<file path="src/rtl/adpll_pkg.sv">
// Shared ADPLL constants and the loop-filter FSM state type.
// Imported by the filter interface and RTL; no ports.
package adpll_pkg;

    localparam int K_W         = 13;
    localparam int DCO_BASE    = 2500;
    localparam int K_LIM_DEF   = 2490;
    localparam int INT_LIM_DEF = K_LIM_DEF << 4;

    typedef enum logic [1:0] {
        ST_IDLE,
        ST_PROD,
        ST_UPDATE,
        ST_OUTPUT
    } pi_state_e;

endpackage

</file>
<file path="src/rtl/pi_loop_filter_if.sv">
// Sample/tuning-word bundle between phase detector, loop filter and DCO.
// master: err, err_valid, freeze, int_clr out; err_ready, K_signed, k_valid, locked in.
interface pi_loop_filter_if #(
    parameter int ERR_W = 12
);

    logic signed [ERR_W-1:0]             err;
    logic                                err_valid;
    logic                                err_ready;
    logic                                freeze;
    logic                                int_clr;
    logic signed [adpll_pkg::K_W-1:0]    K_signed;
    logic                                k_valid;
    logic                                locked;

    modport master (
        output err, err_valid, freeze, int_clr,
        input  err_ready, K_signed, k_valid, locked
    );

    modport slave (
        input  err, err_valid, freeze, int_clr,
        output err_ready, K_signed, k_valid, locked
    );

endinterface

</file>
<file path="src/rtl/sat_signed.sv">
// Combinational symmetric signed clamp to +/-LIM, narrowing IN_W -> OUT_W.
// Ports: din (signed IN_W) in, dout (signed OUT_W) out.
module sat_signed #(
    parameter int IN_W  = 25,
    parameter int OUT_W = 13,
    parameter int LIM   = 2490
) (
    input  logic signed [IN_W-1:0]  din,
    output logic signed [OUT_W-1:0] dout
);

    localparam logic signed [IN_W-1:0] HI = IN_W'(LIM);
    localparam logic signed [IN_W-1:0] LO = -HI;

    always_comb begin
        if (din > HI) begin
            dout = HI[OUT_W-1:0];
        end else if (din < LO) begin
            dout = LO[OUT_W-1:0];
        end else begin
            dout = din[OUT_W-1:0];
        end
    end

endmodule

</file>
<file path="src/rtl/pi_loop_filter.sv">
// ADPLL PI loop filter: 4-cycle IDLE/PROD/UPDATE/OUTPUT pipeline, clamped integrator.
// Ports: clk, rst (sync, active-high), bus (slave). Lock detect: ADPLL_LOCK_DETECT_EN.
module pi_loop_filter
    import adpll_pkg::*;
#(
    parameter int ERR_W     = 12,
    parameter int KP        = 4,
    parameter int KI        = 1,
    parameter int FRAC_BITS = 4,
    parameter int ACC_W     = 24,
    parameter int K_LIM     = K_LIM_DEF,
    parameter int INT_LIM   = INT_LIM_DEF,
    parameter int LOCK_TOL  = 2,
    parameter int LOCK_CNT  = 16
) (
    input  logic           clk,
    input  logic           rst,
    pi_loop_filter_if.slave bus
);

    localparam int PW = ERR_W + 9;
    localparam int SW = ACC_W + 1;

    localparam logic signed [PW-1:0] KP_X = PW'(KP);
    localparam logic signed [PW-1:0] KI_X = PW'(KI);

    pi_state_e state_q, state_d;

    logic signed [ERR_W-1:0] err_q, err_d;
    logic signed [PW-1:0]    prop_q, prop_d;
    logic signed [PW-1:0]    inc_q, inc_d;
    logic signed [ACC_W-1:0] integ_q, integ_d;
    logic signed [ACC_W-1:0] integ_sat, integ_new;
    logic signed [SW-1:0]    integ_add, sum, sum_sh;
    logic signed [K_W-1:0]   k_q, k_d, k_sat;
    logic                    k_valid_q, k_valid_d;
    logic                    ready_q, ready_d;

    // Integrator add is one bit wider than the accumulator so it cannot wrap.
    always_comb begin
        integ_add = SW'(integ_q) + SW'(inc_q);
        if (bus.int_clr) begin
            integ_new = '0;
        end else if (bus.freeze) begin
            integ_new = integ_q;
        end else begin
            integ_new = integ_sat;
        end
        sum    = SW'(prop_q) + SW'(integ_new);
        sum_sh = sum >>> FRAC_BITS;
    end

    sat_signed #(
        .IN_W (SW),
        .OUT_W(ACC_W),
        .LIM  (INT_LIM)
    ) u_int_sat (
        .din (integ_add),
        .dout(integ_sat)
    );

    sat_signed #(
        .IN_W (SW),
        .OUT_W(K_W),
        .LIM  (K_LIM)
    ) u_out_sat (
        .din (sum_sh),
        .dout(k_sat)
    );

    always_comb begin
        state_d   = state_q;
        err_d     = err_q;
        prop_d    = prop_q;
        inc_d     = inc_q;
        integ_d   = integ_q;
        k_d       = k_q;
        k_valid_d = 1'b0;
        unique case (state_q)
            ST_IDLE: begin
                if (bus.err_valid) begin
                    err_d   = bus.err;
                    state_d = ST_PROD;
                end
            end
            ST_PROD: begin
                prop_d  = PW'(err_q) * KP_X;
                inc_d   = PW'(err_q) * KI_X;
                state_d = ST_UPDATE;
            end
            // Output word is registered on the way into OUTPUT so it is
            // visible (with k_valid) during the OUTPUT cycle.
            ST_UPDATE: begin
                integ_d   = integ_new;
                k_d       = k_sat;
                k_valid_d = 1'b1;
                state_d   = ST_OUTPUT;
            end
            ST_OUTPUT: begin
                state_d = ST_IDLE;
            end
            default: begin
                state_d = ST_IDLE;
            end
        endcase
        ready_d = (state_d == ST_IDLE);
    end

    always_ff @(posedge clk) begin
        if (rst) begin
            state_q   <= ST_IDLE;
            err_q     <= '0;
            prop_q    <= '0;
            inc_q     <= '0;
            integ_q   <= '0;
            k_q       <= '0;
            k_valid_q <= 1'b0;
            ready_q   <= 1'b1;
        end else begin
            state_q   <= state_d;
            err_q     <= err_d;
            prop_q    <= prop_d;
            inc_q     <= inc_d;
            integ_q   <= integ_d;
            k_q       <= k_d;
            k_valid_q <= k_valid_d;
            ready_q   <= ready_d;
        end
    end

    assign bus.err_ready = ready_q;
    assign bus.K_signed  = k_q;
    assign bus.k_valid   = k_valid_q;

`ifdef ADPLL_LOCK_DETECT_EN
    localparam int LCW = $clog2(LOCK_CNT + 1);
    localparam logic signed [ERR_W-1:0] TOL_X = ERR_W'(LOCK_TOL);
    localparam logic [LCW-1:0] CNT_MAX = LCW'(LOCK_CNT);

    logic [LCW-1:0] lcnt_q, lcnt_d;
    logic           locked_q, locked_d;
    logic           in_win;

    // Updated alongside the output word so locked changes in the OUTPUT cycle.
    always_comb begin
        in_win   = (err_q >= -TOL_X) && (err_q <= TOL_X);
        lcnt_d   = lcnt_q;
        locked_d = locked_q;
        if (state_q == ST_UPDATE) begin
            if (bus.int_clr) begin
                lcnt_d   = '0;
                locked_d = 1'b0;
            end else if (in_win) begin
                if (lcnt_q != CNT_MAX) begin
                    lcnt_d = lcnt_q + LCW'(1);
                end
                locked_d = (lcnt_d == CNT_MAX);
            end else begin
                lcnt_d   = '0;
                locked_d = 1'b0;
            end
        end
    end

    always_ff @(posedge clk) begin
        if (rst) begin
            lcnt_q   <= '0;
            locked_q <= 1'b0;
        end else begin
            lcnt_q   <= lcnt_d;
            locked_q <= locked_d;
        end
    end

    assign bus.locked = locked_q;
`else
    assign bus.locked = 1'b0;
`endif

endmodule

</file>
<file path="src/flat_wrapper.sv">
// flat-port wrapper written by rule: the top's interface ports become plain ports
module pi_loop_filter_flat import adpll_pkg::*;
#(
    parameter int ERR_W     = 12,
    parameter int KP        = 4,
    parameter int KI        = 1,
    parameter int FRAC_BITS = 4,
    parameter int ACC_W     = 24,
    parameter int K_LIM     = K_LIM_DEF,
    parameter int INT_LIM   = INT_LIM_DEF,
    parameter int LOCK_TOL  = 2,
    parameter int LOCK_CNT  = 16
)
  (clk, rst, bus_err, bus_err_valid, bus_freeze, bus_int_clr, bus_err_ready, bus_K_signed, bus_k_valid, bus_locked);
  pi_loop_filter_if #(.ERR_W(ERR_W)) bus_i ();
  input  logic clk;
  input  logic rst;
  input wire logic [$bits(bus_i.err)-1:0] bus_err;
  input wire logic [$bits(bus_i.err_valid)-1:0] bus_err_valid;
  input wire logic [$bits(bus_i.freeze)-1:0] bus_freeze;
  input wire logic [$bits(bus_i.int_clr)-1:0] bus_int_clr;
  output wire logic [$bits(bus_i.err_ready)-1:0] bus_err_ready;
  output wire logic [$bits(bus_i.K_signed)-1:0] bus_K_signed;
  output wire logic [$bits(bus_i.k_valid)-1:0] bus_k_valid;
  output wire logic [$bits(bus_i.locked)-1:0] bus_locked;
  assign bus_i.err = bus_err;
  assign bus_i.err_valid = bus_err_valid;
  assign bus_i.freeze = bus_freeze;
  assign bus_i.int_clr = bus_int_clr;
  assign bus_err_ready = bus_i.err_ready;
  assign bus_K_signed = bus_i.K_signed;
  assign bus_k_valid = bus_i.k_valid;
  assign bus_locked = bus_i.locked;
  pi_loop_filter #(.ERR_W(ERR_W), .KP(KP), .KI(KI), .FRAC_BITS(FRAC_BITS), .ACC_W(ACC_W), .K_LIM(K_LIM), .INT_LIM(INT_LIM), .LOCK_TOL(LOCK_TOL), .LOCK_CNT(LOCK_CNT)) u_core (.clk(clk), .rst(rst), .bus(bus_i));
endmodule
</file>
<file path="config.mk">
export PLATFORM = ihp-sg13g2
export DESIGN_NAME = pi_loop_filter_flat
export DESIGN_NICKNAME = d
export VERILOG_FILES = /design/src/rtl/adpll_pkg.sv /design/src/rtl/pi_loop_filter_if.sv /design/src/rtl/sat_signed.sv /design/src/rtl/pi_loop_filter.sv /design/src/flat_wrapper.sv
export SDC_FILE = /design/constraint.sdc
export NUM_CORES = 1
export LEC_CHECK = 0
export BUFFER_PORTS_ARGS = -buffer_cell sg13g2_buf_1
export CAP_MARGIN = 0
export CORE_MARGIN = 20
export CORE_UTILIZATION = 58
export CTS_CLUSTER_SIZE = 4
export DETAILED_ROUTE_END_ITERATION = 10
export PLACE_DENSITY = 0.76
export SLEW_MARGIN = 20
export SYNTH_ARGS = -nofsm -noshare
export SYNTH_HDL_FRONTEND = slang
export SYNTH_SLANG_ARGS = --single-unit
export TNS_END_PERCENT = 50
</file>
<file path="constraint.sdc">
create_clock -name clk -period 6.5 [get_ports clk]
set_clock_uncertainty 0.1 [all_clocks]
set_input_delay 1.3 -clock clk [delete_from_list [all_inputs] [get_ports clk]]
set_output_delay 1.3 -clock clk [all_outputs]
set_load 0.05 [all_outputs]
</file>
==> metrics.yaml, run 1 <==
final_layout:
  antenna_cells: 0
  utilization_pct: 63.0
  syn2layout_area_growth_pct: 5.16
  seq_area_sq_mm: 0.00318
  nets: 1245
  fill_cells: 1338
  drive_above_1_share_pct: 4.92
  multi_input_area_sq_mm: 0.00920
cts:
  clk_pin_slew_worst_paths_ns: 0.03
  clk_latency_ns: 0.30
  ctsResizeCount: 0
  hold_buffers: 0
  root_buffer: "buf_8"
  cts.sinks: 65
  cts_made_buffers: 17
  cts_setup_buffers: 0
  clockBufferDepth: 2
  cts_tree: "done"
  h-tree-depth: 4
detailed_routing:
  vias: 8353
  first_iter_violations: 647
  first_pass_iters: 5
  vias_per_cell: 6.73
  wl_per_cell_microns: 25.6
  drc_errors: 0
  drt_wl_total_microns: 31800
  drtAntennaViolNets: 0
worst_setup_path:
  worst_path_largest_cell_delay_ns: 0.39
  worstPathRequired_ns: 6.55
  cp_num_buf_inv: 3
  start_kind: "flip-flop"
  reg2reg_from: "u_core.prop_q[10]"
  path_max_fanout: 8
  worstSetupEndpointType: "flip-flop"
  crit_path_top_delay_cell: "a221oi_1"
  critPathLaunch: "u_core.prop_q[10]"
  crit_family: "compound AO/OA/AOI/OAI gates"
  cp_data_arrival_time_ns: 5.58
  cp_cell_sequence: "xnor2_1, nor4_1, inv_1, o21ai_1, buf_1, o21ai_1, xnor2_1, nand2_1, a221oi_1, nor4_1, nor3_2, a221oi_1, o21ai_1, nand4_1, a221oi_1, a21oi_2, buf_1, nor4_2, o21ai_1, a221oi_1, and3_1, a21oi_2, o21ai_1, a221oi_1"
  path_class: "flip-flop to flip-flop"
timing:
  rsz0062_at_grt: "no"
  hold_viol: 0
  tns_ns: 0
  max_freq_mhz: 181
  drv_fanout: 1
  worst_slew_pin_slew_ns: 0.548
  drv_slew: 0
  period_share_pct: 85.0
  slew-limit-headroom_pct: 78.1
  min_period_ns: 5.52
  setup_viol: 0
place:
  post-dp-hpwl_microns: 25500
  portBuffers: 31
  place_congestion: 0.510
global_route:
  grt.total_usage_pct: 11.0
  antenna_found_initial: 0
  grt_pass1_wl_microns: 50400
  grt_max_degree: 17
  grt_overflow_total: 0
  grt_pass1_vias: 8096
synthesis:
  synth_area_sq_mm: 0.0140
  muxShareOfSynthArea_pct: 1.68
  yosys_warnings: 1
  synth_comb_area_leader: "simple AND/OR/NAND/NOR gates"
  synth_top_cell_by_area: "dfrbpq_1"
  synth_compound_area_share_pct: 22.4
  synth.avg_cell_area_sq_um: 12.3
  synth-xor-area-share_pct: 5.27
  ys_top_cells_by_area: "dfrbpq_1, nand2_1, a21oi_1"
  synthSimpleGateAreaFrac_pct: 36.2
  yosysSeqAreaShare_pct: 22.7
  synth_top_area_share_pct: 22.7
  synth.distinct_cells: 44
  synth_cells: 1145
  ys_ff_latch: 65
die:
  die_area_sq_mm: 0.0382
  num_rows: 40
  fp.coreArea_sq_mm: 0.0234
  die_h_microns: 196
  io_pins: 33
  num_tap_cells: 0
  die_w_microns: 196
  start_util_pct: 59.9
hold_path:
  hold_start: "u_core.err_q[7]"
  hold_path_class: "flip-flop to flip-flop"
pwr:
  p_per_area_mw_per_mm2: 82.7
  peakVddDrop_mv: 3.26
  p_leak_nw: 596
run_status:
  violations: "fanout limit"
  status: "finished with violations"
run:
  drv_cap: 0
-- layout by cell type (no fill, tap or decap), drive strengths merged --
cell / n
nand2b: 20
xor2: 13
a22oi: 27
nor2: 109
o21ai: 85
a221oi: 43
and2: 31
inv: 64
mux2: 13
or2: 17
nand4: 26
a21oi: 104
nor4: 29
and4: 6
xnor2: 38
buf: 126
tiehi: 65
dfrbpq: 65
or4: 12
a21o: 37
nand3: 45
and3: 11
or3: 16
tielo: 1
nand3b: 5
nand2: 165
nor2b: 16
nor3: 52
-- report_power, final --
part	internal [mW]	switching, mW
Sequential	0.558	0.00666
Combinational	0.0374	0.0846
Clock	0.375	0.159
Total	0.970	0.250
-- registers in the layout, indices dropped and copies added, names as in the netlist --
signal,count
u_core.integ_q,24
u_core.bus.K_signed,13
u_core.err_q,12
u_core.prop_q,12
u_core.state_q,2
u_core.bus.err_ready,1
u_core.bus.k_valid,1
-- layer usage --
metal	global-route usage [%]	part of all wire (%)	vias to the layer above	wire [microns]
Metal5	0	0.35	-	110
Metal4	0.416	6.7	17	2110
Metal3	18.5	47	366	14800
Metal2	25.9	46	3793	14700
Metal1	-	-	4177	-
-- final cells by class --
| class | count | area share, % |
|---|---|---|
| Sequential cell | 65 | 21.6 |
| Clock buffer | 17 | 5.08 |
| Inverter | 49 | 1.84 |
| Timing Repair Buffer | 109 | 5.36 |
| Tie cell | 66 | 3.25 |
| Clock inverter | 15 | 0.553 |
| Multi-Input combinational cell | 920 | 62.3 |
-- worst paths after layout --
kind	slack, ns	endpoint	cells after the start
setup / recovery	0.98	u_core.bus.K_signed[4]	24
hold / removal	0.19	u_core.prop_q[9]	2
setup reg to reg	0.98	u_core.bus.K_signed[4]	24
hold reg to reg	0.19	u_core.prop_q[9]	2
-- cell families (layout without fill, tap and decap cells) --
family / after synthesis / after routing
xor+xnor: 51 / 51
compound gates: 296 / 296
buf+inv: 158 / 190
simple gates: 560 / 560
mux: 13 / 13
flops: 65 / 65
other cells: 2 / 66
-- cells in the mapped netlist --
cell type / count
a21o_1: 35
a21o_2: 2
a21oi_1: 96
a21oi_2: 8
a221oi_1: 43
a22oi_1: 27
and2_1: 31
and3_1: 11
and4_1: 5
and4_2: 1
buf_1: 55
buf_16: 4
buf_2: 13
buf_4: 23
buf_8: 14
dfrbpq_1: 65
inv_1: 46
inv_2: 3
mux2_1: 13
nand2_1: 162
nand2_2: 3
nand2b_1: 20
nand3_1: 45
nand3b_1: 5
nand4_1: 26
nor2_1: 103
nor2_2: 6
nor2b_1: 15
nor2b_2: 1
nor3_1: 46
nor3_2: 6
nor4_1: 21
nor4_2: 8
o21ai_1: 85
or2_1: 14
or2_2: 3
or3_1: 15
or3_2: 1
or4_1: 10
or4_2: 2
tiehi: 1
tielo: 1
xnor2_1: 38
xor2_1: 13
-- worst min-delay path, stage by stage, from the launching register on --
cell      delay (ns)
dfrbpq_1        0.18
nand2_1         0.04
a21oi_1         0.05
-- metrics by stage --
step	power, mW	cells	setup slack (ns)	hold slack (ns)	area (sq um)
after floorplan	0.665	1209	2.13	0.173	14500
after global placement	0.687	1209	1.25	0.183	13900
after detailed placement	0.688	1209	1.11	0.183	13900
after CTS	1.23	1241	1.12	0.188	14800
after global routing	1.26	1241	0.560	0.205	14800
final	1.22	1241	0.977	0.193	14800
Power figures use the tool's default switching activity.
==> run 2, diff against run 1 <==
clock period = 5.5 ns   (was 6.5 ns; I/O delays follow)
==> run 2 against run 1 <==
The run still ends with fanout limit unresolved. Die area did not move. Hold slack improved by 0.0013 ns. Count of clock-buffer cells in the layout unchanged. Utilization up 0.36 points. Critical path type unchanged.
==> metrics.yaml, run 2 (same netlist as run 1, synthesis figures left out) <==
timing:
  min_period_ns: 5.13
  max_freq_mhz: 195
  hold_viol: 0
  worst_slew_pin_slew_ns: 0.548
  slew-limit-headroom_pct: 78.1
  tns_ns: 0
  drv_fanout: 1
  period_share_pct: 93.3
  rsz0062_at_grt: "no"
  setup_ws_ns: 0.367
  fin_hold_ws_ns: 0.194
  drv_slew: 0
  setup_viol: 0
worst_setup_path:
  cp_num_cells: 23
  worstReg2RegEnd: "u_core.bus.K_signed[7]"
  path_common_cell: "o21ai_1"
  worst_path_largest_cell_delay_ns: 0.33
  worstPathRequired_ns: 5.55
  cp_num_buf_inv: 2
  worstSetupEndpointType: "flip-flop"
  crit_path_end: "u_core.bus.K_signed[7]"
  cp_cell_sequence: "inv_1, buf_1, o21ai_1, nand4_1, a221oi_1, nor3_2, xnor2_1, o21ai_1, and4_1, nand4_1, o21ai_1, a21oi_2, o21ai_1, nand4_1, a221oi_1, a21o_1, mux2_1, xnor2_1, nor4_2, and4_2, a21oi_2, o21ai_1, a221oi_1"
  r2r_cells: 23
  reg2reg_from: "u_core.prop_q[13]"
  path_class: "flip-flop to flip-flop"
  start_kind: "flip-flop"
  path_max_fanout: 8
  rrSetupSlack_ns: 0.37
  crit_family: "compound AO/OA/AOI/OAI gates"
  cp_data_arrival_time_ns: 5.18
  critPathLaunch: "u_core.prop_q[13]"
  crit_path_top_delay_cell: "a221oi_1"
final_layout:
  final_cell_area_sq_mm: 0.0148
  nets: 1254
  layout_commonest_cell: "nand2_1"
  multi_input_area_sq_mm: 0.00920
  antenna_cells: 0
  syn2layout_area_growth_pct: 5.77
  final_cells: 1250
  fill_cells: 1341
  top_register: "u_core.integ_q"
  drive_above_1_share_pct: 5.12
  final_cell_mix: "nand2_1, buf_1, nor2_1"
  seq_area_sq_mm: 0.00318
  largest_reg_flops: 24
  utilization_pct: 63.3
place:
  dp_cells: 1213
  portBuffers: 31
  post-dp-hpwl_microns: 25900
  dp_slack_ns: 0.412
  place_congestion: 0.551
  dpl_cell_area_sq_mm: 0.0140
global_route:
  grt_max_degree: 17
  grt_pass1_wl_microns: 51300
  grt.total_usage_pct: 11.3
  grt_overflow_total: 0
  grt_pass1_vias: 8177
  antenna_found_initial: 0
die:
  io_pins: 33
  die_w_microns: 196
  num_tap_cells: 0
  num_rows: 40
  die_area_sq_mm: 0.0382
  fp.coreArea_sq_mm: 0.0234
  die_h_microns: 196
  start_util_pct: 59.9
detailed_routing:
  drtAntennaViolNets: 0
  wl_per_cell_microns: 26.0
  drt-metal2-wl_microns: 14600
  vias: 8625
  drt_wl_total_microns: 32500
  first_iter_violations: 781
  dr_wl_metal3_microns: 15200
  vias_per_cell: 6.90
  first_pass_iters: 7
  drc_errors: 0
  dr_wl_metal4_microns: 2660
cts:
  clk_latency_ns: 0.29
  clockBufferDepth: 2
  clk_pin_slew_worst_paths_ns: 0.03
  cts_made_buffers: 17
  cts_tree: "done"
  h-tree-depth: 4
  root_buffer: "buf_8"
  cts.sinks: 65
pwr:
  power.share.clock_pct: 44.2
  p_int_mw: 1.15
  pwr-share-comb_pct: 10.0
  peakVddDrop_mv: 4.12
  p_sw_uw: 308
  p_per_area_mw_per_mm2: 98.0
  p_leak_nw: 589
  p_seq_share_pct: 45.9
  swShare_pct: 21.2
  p_total_mw: 1.46
run:
  drv_cap: 0
hold_path:
  hold_path_class: "flip-flop to flip-flop"
  hold_start: "u_core.integ_q[2]"
run_status:
  status: "finished with violations"
  violations: "fanout limit"
==> run 2: changes by cell type in the layout (fill, tap and decap cells not counted) <==
cell	before	now
buf_2	0	2
buf_1	109	115
buf_8	1	2
==> run 2: power groups by stage <==
stage	clock network, mW	registers [mW]	logic (mW)
2_1_floorplan	0	0.677	0.108
3_3_place_gp	0	0.672	0.139
3_5_place_dp	0	0.673	0.141
4_1_cts	0.651	0.667	0.142
5_1_grt	0.672	0.669	0.159
6_report	0.643	0.667	0.145
==> run 2: cell type report <==
type,count,area share (%)
Inverter,49,1.83
Tie cell,66,3.23
Sequential cell,65,21.4
Clock inverter,15,0.550
Multi-Input combinational cell,920,62.0
Timing Repair Buffer,118,5.90
Clock buffer,17,5.05
==> run 2: worst min-delay path by stage <==
stage                                   end  slack [ns]  depth (start not counted)
final                     u_core.integ_q[2]        0.19                          2
after global routing       u_core.prop_q[6]        0.21                          2
after floorplan            u_core.prop_q[3]        0.17                          2
after global placement    u_core.integ_q[2]        0.18                          2
after CTS                  u_core.prop_q[6]        0.19                          2
after detailed placement   u_core.prop_q[6]        0.19                          2
==> run 2: worst register-to-register path: cells and delay by family, from the launching register on <==
family          cells  stage delay (ns)
mux                 1             0.21
buf+inv             2             0.38
flops               1             0.28
xor+xnor            2             0.24
simple gates        7             1.35
compound gates     11             2.43
==> run 2: what timing repair did <==
item / CTS / global route
gates resized for setup: 0 / 0
hold buffers: 0 / 0
setup buffers: 0 / 5
setup endpoints to repair: 0 / 7
==> run 2: per-layer routing <==
metal   vias to the layer above  global-route usage, %  part of all wire (%)
Metal4                        8                  0.613                   8.2
Metal5                        -                      0                 0.071
Metal2                     3955                   26.4                    45
Metal1                     4193                      -                     -
Metal3                      469                   18.9                    47
==> run 3, diff against run 2 <==
CORE_MARGIN = unset   (was 20)
==> run 3 against run 2 <==
The flow still finishes with violations (fanout limit). Count of clock-buffer cells in the layout unchanged. Global-route usage up 1.0 points. Utilization rose by 0.29 points. Die area down 5.0%. Non-clock buffer count is 11 higher. Clock power down 2%. Hold slack got worse by 0.0027 ns. Critical path depth up 1. Power decreased by 0.84%. Flip-flop and latch count unchanged. Cell count grew 0.88%. Final area grew 0.46%.
==> metrics.yaml, run 3 (same netlist as run 1, synthesis figures left out) <==
global_route:
  grt_pass1_vias: 8313
  grt.total_usage_pct: 12.3
  grt_max_degree: 17
  grt_overflow_total: 0
  grt_pass1_wl_microns: 52500
  antenna_found_initial: 0
timing:
  max_freq_mhz: 199
  slew-limit-headroom_pct: 77.6
  setup_ws_ns: 0.474
  period_share_pct: 91.4
  tns_ns: 0
  min_period_ns: 5.03
  hold_viol: 0
  drv_slew: 0
  drv_fanout: 1
  setup_viol: 0
  rsz0062_at_grt: "no"
  worst_slew_pin_slew_ns: 0.563
pwr:
  p_per_area_mw_per_mm2: 96.8
  peakVddDrop_mv: 2.64
  p_leak_nw: 588
detailed_routing:
  vias: 8714
  drtAntennaViolNets: 0
  drc_errors: 0
  drt_wl_total_microns: 32700
  wl_per_cell_microns: 25.9
  vias_per_cell: 6.91
  first_pass_iters: 5
  first_iter_violations: 877
die:
  io_pins: 33
  die_h_microns: 191
  die_area_sq_mm: 0.0363
  num_rows: 40
  start_util_pct: 59.9
  num_tap_cells: 0
  die_w_microns: 191
  fp.coreArea_sq_mm: 0.0234
run_status:
  violations: "fanout limit"
  status: "finished with violations"
final_layout:
  antenna_cells: 0
  fill_cells: 1333
  nets: 1265
  top_register: "u_core.integ_q"
  largest_reg_flops: 24
  drive_above_1_share_pct: 5.23
  final_cell_mix: "nand2_1, buf_1, nor2_1"
  syn2layout_area_growth_pct: 6.26
  multi_input_area_sq_mm: 0.00920
  seq_area_sq_mm: 0.00318
  layout_commonest_cell: "nand2_1"
cts:
  hold_buffers: 0
  clockBufferDepth: 2
  ctsResizeCount: 0
  cts.sinks: 65
  cts_tree: "done"
  root_buffer: "buf_8"
  cts_made_buffers: 17
  clk_pin_slew_worst_paths_ns: 0.03
  h-tree-depth: 4
  clk_latency_ns: 0.31
worst_setup_path:
  path_class: "flip-flop to flip-flop"
  worst_path_largest_cell_delay_ns: 0.47
  path_max_fanout: 8
  worstPathRequired_ns: 5.55
  crit_path_top_delay_cell: "o21ai_1"
  rrSetupSlack_ns: 0.47
  cp_data_arrival_time_ns: 5.07
  worstSetupEndpointType: "flip-flop"
  start_kind: "flip-flop"
  cp_cell_sequence: "xnor2_1, nor3_2, nand4_1, a221oi_1, nor3_2, xnor2_1, o21ai_1, and4_1, nand4_1, nand2_1, inv_1, o21ai_1, buf_1, buf_1, nor4_1, a21oi_1, nand4_1, nor3_1, a21oi_1, nor4_2, a21o_2, o21ai_1, buf_2, a221oi_1"
place:
  dp_slack_ns: 0.187
  post-dp-hpwl_microns: 26300
  portBuffers: 31
  place_congestion: 0.590
run:
  drv_cap: 0
hold_path:
  hold_path_class: "flip-flop to flip-flop"
==> run 3: cell count changes in the layout (fill, tap and decap cells not counted), sizes merged <==
cell and delta:
buf +11
==> run 3: path summary, 6_finish.rpt <==
check,depth (start not counted),endpoint,start
worst min register to register,2,u_core.prop_q[4],u_core.err_q[2]
worst max-delay path,24,u_core.bus.K_signed[7],u_core.prop_q[12]
worst min-delay path,2,u_core.prop_q[4],u_core.err_q[2]
worst max register to register,24,u_core.bus.K_signed[7],u_core.prop_q[12]
==> run 3: layer usage <==
layer / routed length, microns / up-vias / share of wire, % / track usage, %
Metal3: 15100 / 479 / 46 / 19.9
Metal2: 14900 / 3993 / 45 / 29.8
Metal1: - / 4225 / - / -
Metal4: 2620 / 17 / 8.0 / 0.455
Metal5: 143 / - / 0.44 / 0
==> run 3: repair_timing <==
item / 4_1_cts / 5_1_grt
setup buffers: 0 / 10
hold endpoints to repair: 0 / 0
endpoints found under the setup margin: 0 / 12
==> run 3: final cells by class <==
class / count / area share, %
Multi-Input combinational cell: 920 / 61.7
Sequential cell: 65 / 21.4
Timing Repair Buffer: 129 / 6.34
Clock buffer: 17 / 5.02
Tie cell: 66 / 3.21
Inverter: 49 / 1.82
Clock inverter: 15 / 0.547
==> run 3: critical path, delay by kind of cell (launching register included) <==
kind / cells / cell delay (ns)
AOI/OAI and AO/OA: 8 / 1.50
and+or+nand+nor: 10 / 1.97
DFF: 1 / 0.33
buffers and inverters: 4 / 0.65
xor gates and xnor gates: 2 / 0.33
==> run 3: per-stage QoR <==
step | total power [mW] | std cells | util (%) | hold WS (ns) | area [sq um]
floorplan | 0.785 | 1209 | - | 0.173 | 14500
global placement | 0.812 | 1219 | 59.7 | 0.185 | 14000
detailed placement | 0.814 | 1219 | 59.7 | 0.188 | 14000
CTS | 1.45 | 1251 | 63.3 | 0.197 | 14800
global route | 1.49 | 1261 | 63.6 | 0.207 | 14900
finish | 1.44 | 1261 | 63.6 | 0.191 | 14900
==> run 3: power by group <==
| group | internal, mW | switching, mW |
|---|---|---|
| Sequential | 0.659 | 0.00820 |
| Combinational | 0.0450 | 0.101 |
| Clock | 0.443 | 0.186 |
